--- config.mk ---
export PLATFORM = ihp-sg13g2
export DESIGN_NAME = po_scan_loader
export DESIGN_NICKNAME = d
export VERILOG_FILES = /design/src/rtl/po_scan_loader.sv
export SDC_FILE = /design/constraint.sdc
export NUM_CORES = 1
export LEC_CHECK = 0
export BUFFER_PORTS_ARGS = -buffer_cell sg13g2_buf_2
export CAP_MARGIN = 15
export CORE_AREA = 18 18 150 88
export DETAILED_ROUTE_END_ITERATION = 16
export DIE_AREA = 0 0 168 106
export PLACE_DENSITY = 0.61
export SLEW_MARGIN = 20
export SYNTH_ARGS = -nofsm -noshare
export SYNTH_HDL_FRONTEND = slang
export SYNTH_SLANG_ARGS = --single-unit
--- constraint.sdc ---
create_clock -name po_scan_loader_clk -period 1.7 [get_ports po_scan_loader_clk]
set_input_delay 0 -clock po_scan_loader_clk [delete_from_list [all_inputs] [get_ports po_scan_loader_clk]]
set_output_delay 0 -clock po_scan_loader_clk [all_outputs]
set_load 0.005 [all_outputs]
--- src/rtl/po_scan_loader.sv ---
// po_scan_loader: serially loads a parallel word into a chain of io_po tiles
// while capturing the previous chain contents returning from the last tile.
`default_nettype none

module po_scan_loader #(
    parameter int CHAIN_LEN = 8,
    parameter int CNT_W     = 4
) (
    input  logic                 po_scan_loader_clk,
    input  logic                 po_scan_loader_reset,
    input  logic                 load_valid,
    output logic                 load_ready,
    input  logic [CHAIN_LEN-1:0] load_data,
    output logic                 chain_sc_out,
    input  logic                 chain_sc_in,
    output logic                 chain_se,
    output logic                 cap_valid,
    input  logic                 cap_ready,
    output logic [CHAIN_LEN-1:0] cap_data,
    output logic                 busy
);

    localparam logic [1:0] S_IDLE  = 2'd0;
    localparam logic [1:0] S_SHIFT = 2'd1;
    localparam logic [1:0] S_DONE  = 2'd2;

    logic [1:0]           state_q, state_d;
    logic [CHAIN_LEN-1:0] shift_q, shift_d;
    logic [CHAIN_LEN-2:0] cap_shift_q, cap_shift_d;
    logic [CNT_W-1:0]     cnt_q, cnt_d;
    logic                 se_q, se_d;
    logic                 sc_out_q, sc_out_d;
    logic                 cap_valid_q, cap_valid_d;
    logic [CHAIN_LEN-1:0] cap_data_q, cap_data_d;
    logic                 load_ready_q, load_ready_d;
    logic                 busy_q, busy_d;

    logic                 w_accept;
    logic                 w_last;
    logic [CHAIN_LEN-1:0] w_cap_full;

    assign w_accept   = (state_q == S_IDLE) && load_valid && load_ready_q;
    assign w_last     = (state_q == S_SHIFT) && (cnt_q == CNT_W'(CHAIN_LEN - 1));
    // First bit sampled is the old last-tile value; it walks up to the MSB.
    assign w_cap_full = {cap_shift_q, chain_sc_in};

    always_ff @(posedge po_scan_loader_clk or posedge po_scan_loader_reset) begin
        if (po_scan_loader_reset) begin
            state_q <= S_IDLE;
        end else begin
            state_q <= state_d;
        end
    end

    always_comb begin
        state_d = state_q;
        case (state_q)
            S_IDLE:  if (w_accept)  state_d = S_SHIFT;
            S_SHIFT: if (w_last)    state_d = S_DONE;
            S_DONE:  if (cap_ready) state_d = S_IDLE;
            default:                state_d = S_IDLE;
        endcase
    end

    always_comb begin
        shift_d      = shift_q;
        cap_shift_d  = cap_shift_q;
        cnt_d        = cnt_q;
        se_d         = se_q;
        sc_out_d     = sc_out_q;
        cap_valid_d  = cap_valid_q;
        cap_data_d   = cap_data_q;
        load_ready_d = load_ready_q;
        busy_d       = busy_q;
        case (state_q)
            S_IDLE: begin
                if (w_accept) begin
                    // MSB goes straight onto the chain; the rest queue behind it.
                    shift_d      = load_data << 1;
                    sc_out_d     = load_data[CHAIN_LEN-1];
                    cap_shift_d  = '0;
                    cnt_d        = '0;
                    se_d         = 1'b1;
                    load_ready_d = 1'b0;
                    busy_d       = 1'b1;
                end
            end
            S_SHIFT: begin
                cap_shift_d = w_cap_full[CHAIN_LEN-2:0];
                shift_d     = shift_q << 1;
                if (w_last) begin
                    cnt_d       = '0;
                    se_d        = 1'b0;
                    sc_out_d    = 1'b0;
                    cap_valid_d = 1'b1;
                    cap_data_d  = w_cap_full;
                end else begin
                    cnt_d    = cnt_q + 1'b1;
                    sc_out_d = shift_q[CHAIN_LEN-1];
                end
            end
            S_DONE: begin
                if (cap_ready) begin
                    cap_valid_d  = 1'b0;
                    load_ready_d = 1'b1;
                    busy_d       = 1'b0;
                end
            end
            default: begin
                se_d         = 1'b0;
                sc_out_d     = 1'b0;
                cap_valid_d  = 1'b0;
                load_ready_d = 1'b1;
                busy_d       = 1'b0;
            end
        endcase
    end

    always_ff @(posedge po_scan_loader_clk or posedge po_scan_loader_reset) begin
        if (po_scan_loader_reset) begin
            shift_q      <= '0;
            cap_shift_q  <= '0;
            cnt_q        <= '0;
            se_q         <= 1'b0;
            sc_out_q     <= 1'b0;
            cap_valid_q  <= 1'b0;
            cap_data_q   <= '0;
            load_ready_q <= 1'b1;
            busy_q       <= 1'b0;
        end else begin
            shift_q      <= shift_d;
            cap_shift_q  <= cap_shift_d;
            cnt_q        <= cnt_d;
            se_q         <= se_d;
            sc_out_q     <= sc_out_d;
            cap_valid_q  <= cap_valid_d;
            cap_data_q   <= cap_data_d;
            load_ready_q <= load_ready_d;
            busy_q       <= busy_d;
        end
    end

    assign load_ready   = load_ready_q;
    assign chain_sc_out = sc_out_q;
    assign chain_se     = se_q;
    assign cap_valid    = cap_valid_q;
    assign cap_data     = cap_data_q;
    assign busy         = busy_q;

endmodule

`default_nettype wire
==> results of run 1 <==
[flip-flops by register name (all words and copies together), names as in the netlist]
signal and cells:
cap_data 8, cap_shift_q 7, shift_q 7, cnt_q 4, state_q 2, busy 1, cap_valid 1, chain_sc_out 1
chain_se 1, load_ready 1
[how the worst min path moves through the flow]
stage | startpoint | to
after floorplan | chain_sc_in | cap_shift_q[0]
after global placement | load_data[0] | shift_q[1]
after detailed placement | load_data[0] | shift_q[1]
after CTS | cap_ready | state_q[1]
after global routing | cap_ready | state_q[1]
final | cap_ready | state_q[1]
[stage by stage]
step | hold WS [ns] | total power, mW | instances | setup WS [ns]
after detailed placement | 0.170 | 2.22 | 160 | 0.482
final | 0.0251 | 2.61 | 178 | 0.494
after CTS | 0.0156 | 2.64 | 178 | 0.460
after global placement | 0.164 | 2.22 | 160 | 0.526
after floorplan | 0.0956 | 2.08 | 130 | 0.824
after global routing | 0.00664 | 2.76 | 178 | 0.346
[layout make-up]
type / instances / area (um^2)
clock buffers: 9 / 131
fillers: 568 / 5790
clock inverters: 7 / 38.1
flip-flops and latches: 33 / 1620
multi-input cells: 76 / 940
repair buffers: 39 / 348
inverters: 14 / 88.9
[cell families after synthesis]
kind of cell | after synthesis | share of synthesized area (%)
AOI/OAI and AO/OA | 29 | 10.4
buffers and inverters | 21 | 9.27
DFF | 33 | 57.4
muxes | 22 | 14.6
and+or+nand+nor | 25 | 8.37
[critical path: stages, from the launching register on]
cell and delay, ns:
dfrbpq_1 0.25, nand3_1 0.15, nor4_2 0.25, buf_1 0.24, mux2_1 0.20
[timing repair]
item / 4_1_cts / 5_1_grt
endpoints found under the hold margin: 3 / 0
hold buffers: 2 / 0
setup buffers: 0 / 0
gates resized for setup: 0 / 0
[power groups by stage]
stage	Clock [mW]	Sequential (mW)	Combinational [mW]
2_1_floorplan	0	1.61	0.469
3_3_place_gp	0	1.65	0.570
3_5_place_dp	0	1.64	0.573
4_1_cts	0.419	1.64	0.576
5_1_grt	0.455	1.67	0.629
6_report	0.410	1.64	0.564
[layout by cell type (no fill, tap or decap)]
cell type,Yosys,final
dfrbpq_1,33,33
o21ai_1,14,14
nor2_1,5,5
a221oi_1,1,1
nand2b_1,1,1
nand2b_2,1,1
nor2b_1,2,2
inv_1,13,20
a21o_1,4,4
a22oi_1,3,3
and2_1,1,1
buf_2,1,26
nand3b_1,2,2
nor4_2,1,1
nand2_1,8,8
nor2b_2,1,1
inv_8,1,1
dlygate4sd3_1,0,2
nand3_1,2,2
buf_4,0,9
and3_1,1,1
a21oi_1,6,6
mux2_1,16,16
buf_1,0,11
a21oi_2,1,1
mux2_2,6,6
[layer usage]
metal | GRT usage (%) | up-vias | share of wire [%]
Metal1 | - | 557 | -
Metal2 | 8.50 | 468 | 45
Metal3 | 7.58 | 4 | 55
Metal4 | 0 | 0 | 0.19
Metal5 | 0 | - | 0
==> flow_summary_export.csv, run 1 <==
group,metric,value,unit
critical_path,r2r_end,"cap_data[7]",
critical_path,worstSetupEndpoint,"cap_data[7]",
floorplanning,die_h,106,um
floorplanning,core_area,8950,um^2
route,vias,1029,
global_routing,first_global_vias,1175,
clock_network,clkTransAtPathRegs,0.05,ns
route,first_iter_violations,26,
route,wl_per_cell,26.1,um
synthesis,synthesis.area,2820,um^2
critical_path,cp-start-kind,"register",
synthesis,synthTopCellsByArea,"dfrbpq_1, mux2_1, o21ai_1",
synthesis,seq_area_frac_synth,57.4,%
timing,setup_viol,0,
floorplanning,fp.dieArea,17800,um^2
global_routing,grt_pass1_wl,7.42,mm
final_layout,antenna_cells,0,
critical_path,cp_max_fo,7,
placement,post_dp_cell_area,2960,um^2
timing,tightest_slew,0.273,ns
synthesis,ys_ff_latch,33,
route,metal2_length,2.10,mm
timing,slew_headroom,89.1,%
final_layout,layout-drive-gt1-share,25.8,%
flow_run,drv_cap,0,
synthesis,syn-mean-instance-area,21.7,um^2
pwr,power_frac_seq,62.7,%
clock_network,clock_sinks,33,
critical_path,reg2reg_slack,0.49,ns
critical_path,worstPathRequired,1.81,ns
placement,gp_congestion,0.487,
placement,io_buffer_count,25,
final_layout,areaGrowthSynthToFinish,12.2,%
critical_path,reg2regPathDepth,4,
clock_network,cts_root_buffer,"buf_4",
critical_path,end_kind,"register",
pwr,p_clk_share,15.7,%
final_layout,fin_nets,186,
synthesis,synth.net_count,143,
timing,min_period,1.21,ns
global_routing,grt_antenna_before_repair,0,
clock_network,htree_levels,3,
pwr,pwr-share-comb,21.6,%
critical_path,critical_path_class,"register to register",
final_layout,fin_util,35.3,%
timing,max_freq,829,MHz
timing,drv_slew,0,
placement,hpwlAfterDp,3.29,mm
synthesis,syn_inst,130,
synthesis,synth_warnings,1,
status,status,"completed",
pwr,power_leakage,377,nW
synthesis,synth_top_cells_by_count,"dfrbpq_1, mux2_1, o21ai_1",
synthesis,synth_cell_type_count,25,
clock_network,cts_buffer_depth,2,
route,viasPerCell,5.78,
floorplanning,num_tap_cells,0,
clock_network,numCtsBuffers,9,
global_routing,grt_max_degree,9,
timing,totalNegativeSetupSlack,0,ns
route,drc_errors,0,
pwr,p_sw,0.569,mW
synthesis,synth_flop_cell,"dfrbpq_1",
floorplanning,die_x,168,um
pwr,switching_share,21.8,%
pwr,ir_drop,3460,uV
clock_network,cts_tree,"built",
global_routing,gr-total-overflow,0,
route,drtAntennaViolNets,0,
final_layout,design_area,3160,um^2
critical_path,cp_data_arrival_time,1.31,ns
timing,period_share,70.9,%
synthesis,synth_top_area_cell,"dfrbpq_1",
route,metal4WireLength,9,um
worst_hold_path,worstHoldPathCells,3,
timing,drv_fanout,0,
route,wl_metal3,2.54,mm
synthesis,yosysTopAreaCellShare,57.4,%
worst_hold_path,holdCritPathClass,"input port to register",
route,firstDrtPassIters,2,
route,wl,4.65,mm
pwr,intPower,2.04,mW
floorplanning,pin_count,26,
global_routing,grt_usage,4.00,%
synthesis,synth.most_common_cell,"dfrbpq_1",
critical_path,r2r-start,"cnt_q[0]",
clock_network,clock_latency,0.23,ns
timing,hold_viol_final,0,
floorplanning,rows,18,
timing,fin_skew,0.00761,ns
floorplanning,initial_core_util,31.5,%
pwr,cellPowerDensity,825,nW/um^2
critical_path,startpoint,"cnt_q[0]",
timing,rsz0062_at_grt,"false",
Power figures use the tool's default switching activity.
==> run 2: changes to the inputs <==
--- a/config.mk
+++ b/config.mk
@@ -10,7 +10,7 @@
 export CORE_AREA = 18 18 150 88
 export DETAILED_ROUTE_END_ITERATION = 16
 export DIE_AREA = 0 0 168 106
-export PLACE_DENSITY = 0.61
+export PLACE_DENSITY = 0.63
 export SLEW_MARGIN = 20
 export SYNTH_ARGS = -nofsm -noshare
 export SYNTH_HDL_FRONTEND = slang
==> constraint.sdc (replaced) <==
create_clock -name po_scan_loader_clk -period 1 [get_ports po_scan_loader_clk]
set_input_delay 0 -clock po_scan_loader_clk [delete_from_list [all_inputs] [get_ports po_scan_loader_clk]]
set_output_delay 0 -clock po_scan_loader_clk [all_outputs]
set_load 0.005 [all_outputs]
==> run 2 against run 1 <==
  * First-iteration DRC count shrank 42%
  * Non-clock buffer count is 7 higher
  * Final cell count is 3.9% higher
  * Die area unchanged
  * Flip-flop and latch count did not move
  * Clock skew decreased by 0.0049 ns
  * Sequential share of layout area decreased by 1.3 points
  * Worst hold slack lost 0.0035 ns
  * Fmax increased by 30%
  * Largest power group unchanged
  * Routed wire length rose by 2.2%
  * Global-route usage increased by 0.16 points
  * Critical path type unchanged
==> flow_summary_export.csv, run 2 (synthesis gave the netlist of run 1 again) <==
group,metric,value,unit
status,status,"completed",
global_routing,busiest_layer,"Metal2",
final_layout,fin_util,36.3,%
global_routing,grt_use_metal3,8.14,%
pwr,power.total,4.51,mW
placement,dp_slack,0.0279,ns
route,viasPerCell,5.77,
global_routing,gr-total-overflow,0,
timing,drv_slew,0,
placement,hpwlAfterDp,3.66,mm
worst_hold_path,holdPathEnd,"state_q[1]",
final_layout,final_common_cell,"dfrbpq_1",
final_layout,areaGrowthSynthToFinish,15.3,%
global_routing,metal2_usage,8.50,%
timing,worst_slack,0.0732,ns
timing,hold_ws,0.0216,ns
placement,gp_congestion,0.513,
clock_network,htree_levels,3,
worst_hold_path,worstHoldPathCells,3,
placement,io_buffer_count,25,
clock_network,clock_latency,0.22,ns
floorplanning,fp.dieArea,17800,um^2
floorplanning,core_area,8950,um^2
critical_path,cp_data_arrival_time,1.03,ns
global_routing,metal4_usage,0,%
clock_network,clock_sinks,33,
timing,max_freq,1080,MHz
critical_path,cp-start-kind,"register",
critical_path,worstPathRequired,1.10,ns
floorplanning,die_x,168,um
critical_path,critical_path_class,"register to register",
timing,hold_viol_final,0,
clock_network,numCtsBuffers,9,
route,drc_errors,0,
final_layout,layout-drive-gt1-share,28.1,%
timing,min_period,0.927,ns
global_routing,first_global_vias,1222,
final_layout,antenna_cells,0,
pwr,ir_drop,7510,uV
critical_path,end_kind,"register",
worst_hold_path,worstHoldStart,"cap_ready",
critical_path,cp_max_fo,6,
route,first_iter_violations,15,
timing,fin_skew,0.00275,ns
timing,drv_fanout,0,
clock_network,clkTransAtPathRegs,0.04,ns
critical_path,reg2regPathDepth,4,
final_layout,fin_cells,185,
critical_path,reg2reg_slack,0.07,ns
timing,slew_headroom,90.1,%
global_routing,grt_pass1_wl,7.85,mm
flow_run,drv_cap,0,
floorplanning,pin_count,26,
floorplanning,die_h,106,um
floorplanning,rows,18,
clock_network,cts_root_buffer,"buf_4",
clock_network,cts_tree,"built",
final_layout,largest_reg_flops,8,
timing,setup_viol,0,
route,wl,4.75,mm
final_layout,final_cell_mix,"dfrbpq_1, buf_2, inv_1",
floorplanning,num_tap_cells,0,
pwr,power_leakage,374,nW
final_layout,fin_nets,193,
global_routing,grt_max_degree,9,
route,drtAntennaViolNets,0,
route,vias,1068,
critical_path,r2r-start,"cnt_q[0]",
route,wl_per_cell,25.7,um
global_routing,grt_antenna_before_repair,0,
timing,period_share,92.7,%
pwr,cellPowerDensity,1390,nW/um^2
floorplanning,initial_core_util,31.5,%
placement,placed_cells,166,
clock_network,cts_buffer_depth,2,
global_routing,grt_usage,4.16,%
worst_hold_path,holdCritPathClass,"input port to register",
route,firstDrtPassIters,4,
final_layout,fill_cells,568,
critical_path,r2r_end,"cap_data[2]",
timing,tightest_slew,0.249,ns
## run 2: where the power goes
part	total, mW	internal, mW	switching (mW)
combinational	1.06	0.630	0.429
clock	0.679	0.350	0.328
sequential	2.77	2.55	0.223
total	4.51	3.53	0.980
## run 2: repair_timing
item | 4_1_cts | 5_1_grt
setup buffers | 0 | 1
endpoints found under the hold margin | 3 | 0
hold buffers | 2 | 0
setup endpoints to repair | 0 | 20
resized for setup | 0 | 4
## run 2: critical path: stages (launching register included)
cell and delay [ns]:
dfrbpq_1 0.19, nand3_1 0.14, nor4_2 0.15, buf_4 0.17, mux2_1 0.16
## run 2: worst max path at each step
stage / startpoint / end / slack, ns
detailed placement: cnt_q[2] / cap_data[0] / 0.03
global placement: state_q[0] / shift_q[7] / 0.07
finish: cnt_q[0] / cap_data[2] / 0.07
floorplan: state_q[0] / cap_data[1] / 0.12
global route: cnt_q[0] / cap_data[2] / -0.002
CTS: cnt_q[2] / cap_data[1] / 0.02
## run 2: routing by layer
metal / routed length (um) / vias to the layer above
Metal1: - / 577
Metal4: 23 / 0
Metal5: 0 / -
Metal2: 2020 / 484
Metal3: 2710 / 7
## run 2: final cells by class
type / instances / area, um^2 / share of cell area [%]
multi-input cells: 76 / 940 / 28.9
repair buffers: 46 / 432 / 13.3
inverters: 14 / 88.9 / 2.74
clock inverters: 7 / 38.1 / 1.17
flip-flops and latches: 33 / 1620 / 49.9
clock buffers: 9 / 131 / 4.02
## run 2: per-stage QoR
stage | area, um^2 | TNS [ns]
finish | 3250 | 0
global route | 3250 | -0.00216
CTS | 3230 | 0
detailed placement | 3030 | 0
global placement | 3030 | 0
floorplan | 2820 | 0
==> run 3: changes to the inputs <==
--- a/config.mk
+++ b/config.mk
@@ -11,6 +11,7 @@
 export DETAILED_ROUTE_END_ITERATION = 16
 export DIE_AREA = 0 0 168 106
 export PLACE_DENSITY = 0.63
+export RECOVER_POWER = 100
 export SLEW_MARGIN = 20
 export SYNTH_ARGS = -nofsm -noshare
 export SYNTH_HDL_FRONTEND = slang
==> constraint.sdc (replaced) <==
create_clock -name po_scan_loader_clk -period 1 [get_ports po_scan_loader_clk]
set_input_delay 0 -clock po_scan_loader_clk [delete_from_list [all_inputs] [get_ports po_scan_loader_clk]]
set_output_delay 0 -clock po_scan_loader_clk [all_outputs]
set_load 0.01 [all_outputs]
==> run 3 against run 2 <==
  * First-iteration DRC count increased by 60%
  * Setup slack improved by 0.0011 ns
  * Global-route usage unchanged
  * Combinational power barely moved
  * Sequential power is essentially flat
  * Flip-flop and latch count unchanged
  * Clock power barely moved
  * Worst hold slack about the same
  * Critical path type unchanged
  * Critical endpoint unchanged
  * Largest power group unchanged
==> flow_summary_export.csv, run 3 (synthesis gave the netlist of run 1 again) <==
group,metric,value,unit
route,wl_metal3,2.73,mm
floorplanning,initial_core_util,31.5,%
route,highest_layer,"Metal4",
timing,tightest_slew,0.239,ns
timing,totalNegativeSetupSlack,0,ns
critical_path,crit_chain,"nand3_1 -> nor4_2 -> buf_4 -> mux2_1",
critical_path,max_stage_delay,0.20,ns
pwr,power_leakage,373,nW
clock_network,cts_tree,"built",
route,viasPerCell,5.75,
floorplanning,pin_count,26,
final_layout,largest_reg_flops,8,
final_layout,final_cell_mix,"dfrbpq_1, buf_1, inv_1",
critical_path,cp_max_fo,6,
final_layout,final_common_cell,"dfrbpq_1",
placement,placed_cells,166,
timing,drv_fanout,0,
global_routing,grt_max_degree,9,
final_layout,fin_cells,185,
timing,setup_viol,0,
route,firstDrtPassIters,3,
clock_network,cts_root_buffer,"buf_4",
critical_path,critical_path_class,"register to register",
critical_path,cp_data_arrival_time,1.03,ns
route,drc_errors,0,
final_layout,multi_input_area,940,um^2
timing,worst_slack,0.0743,ns
global_routing,grt_pass1_wl,7.85,mm
timing,fin_skew,0.00167,ns
floorplanning,die_h,106,um
placement,hpwlAfterDp,3.66,mm
critical_path,cp_top_family,"simple AND/OR/NAND/NOR gates",
global_routing,grt_antenna_before_repair,0,
pwr,ir_drop,7520,uV
final_layout,areaGrowthSynthToFinish,14.5,%
worst_hold_path,holdCritPathClass,"input port to register",
global_routing,grt_usage,4.16,%
placement,gp_congestion,0.513,
timing,slew_headroom,90.5,%
timing,hold_ws,0.0217,ns
critical_path,cp-start-kind,"register",
clock_network,clock_latency,0.22,ns
route,vias,1064,
timing,period_share,92.6,%
clock_network,numCtsBuffers,9,
final_layout,regArea,1620,um^2
floorplanning,core_area,8950,um^2
floorplanning,rows,18,
timing,hold_viol_final,0,
critical_path,cp_slowest_cell,"dfrbpq_2",
floorplanning,die_x,168,um
route,first_iter_violations,24,
floorplanning,num_tap_cells,0,
critical_path,end_kind,"register",
pwr,power.total,4.51,mW
timing,max_freq,1080,MHz
final_layout,layout-drive-gt1-share,21.1,%
clock_network,clkTransAtPathRegs,0.04,ns
final_layout,fill_cells,576,
route,drtAntennaViolNets,0,
route,wl,4.75,mm
placement,dp_slack,0.0279,ns
critical_path,worstPathRequired,1.11,ns
status,status,"completed",
global_routing,first_global_vias,1222,
placement,io_buffer_count,25,
global_routing,gr-total-overflow,0,
final_layout,antenna_cells,0,
critical_path,cp_num_buf_inv,1,
timing,drv_slew,0,
timing,min_period,0.926,ns
pwr,cellPowerDensity,1400,nW/um^2
clock_network,cts_buffer_depth,2,
route,metal4WireLength,42,um
route,metal2_length,1.98,mm
clock_network,htree_levels,3,
clock_network,clock_sinks,33,
route,wl_per_cell,25.7,um
flow_run,drv_cap,0,
floorplanning,fp.dieArea,17800,um^2
final_layout,fin_nets,193,
==> run 3: cell count changes in the layout (fill, tap and decap cells not counted) <==
cell and change:
buf_1 +13, buf_2 -13
==> run 3: path summary, 6_finish.rpt <==
kind / to / slack, ns / start / cells past startpoint
worst max-delay path: cap_data[2] / 0.07 / cnt_q[2] / 4
worst min-delay path: state_q[1] / 0.02 / cap_ready / 3
worst max register to register: cap_data[2] / 0.07 / cnt_q[2] / 4
worst min register to register: chain_se / 0.29 / chain_se / 2
max in group asynchronous: load_ready / 0.59 / po_scan_loader_reset / 3
min in group asynchronous: cap_data[2] / 0.10 / po_scan_loader_reset / 2
==> run 3: area by class of cell <==
type / count / share of cell area, %
clock buffers: 9 / 4.05
multi-input cells: 76 / 29.1
inverters: 14 / 2.76
flip-flops and latches: 33 / 50.2
repair buffers: 46 / 12.7
clock inverters: 7 / 1.18
==> run 3: power by group <==
part | internal [mW] | switching, mW
combinational | 0.587 | 0.471
sequential | 2.55 | 0.219
clock | 0.350 | 0.330
total | 3.49 | 1.02
==> run 3: routing by layer <==
| metal | vias to the layer above | track usage (%) |
|---|---|---|
| Metal3 | 11 | 8.14 |
| Metal1 | 575 | - |
| Metal4 | 0 | 0 |
| Metal2 | 478 | 8.50 |
| Metal5 | - | 0 |
==> run 3: metrics by stage <==
step / instance area [um^2] / util (%)
finish: 3230 / 36.1
global route: 3230 / 36.1
CTS: 3230 / 36.1
detailed placement: 3030 / 33.9
global placement: 3030 / 33.9
floorplan: 2820 / -
==> run 3: worst min-delay path, stage by stage <==
cell and delay (ns):
buf_2 0.07, nor2_1 0.04, a21o_1 0.11
==> run 3: repair_timing <==
item | in CTS | in global routing
endpoints found under the setup margin | 0 | 20
setup buffers | 0 | 1
endpoints found under the hold margin | 3 | 0
resized for setup | 0 | 4
hold buffers | 2 | 0
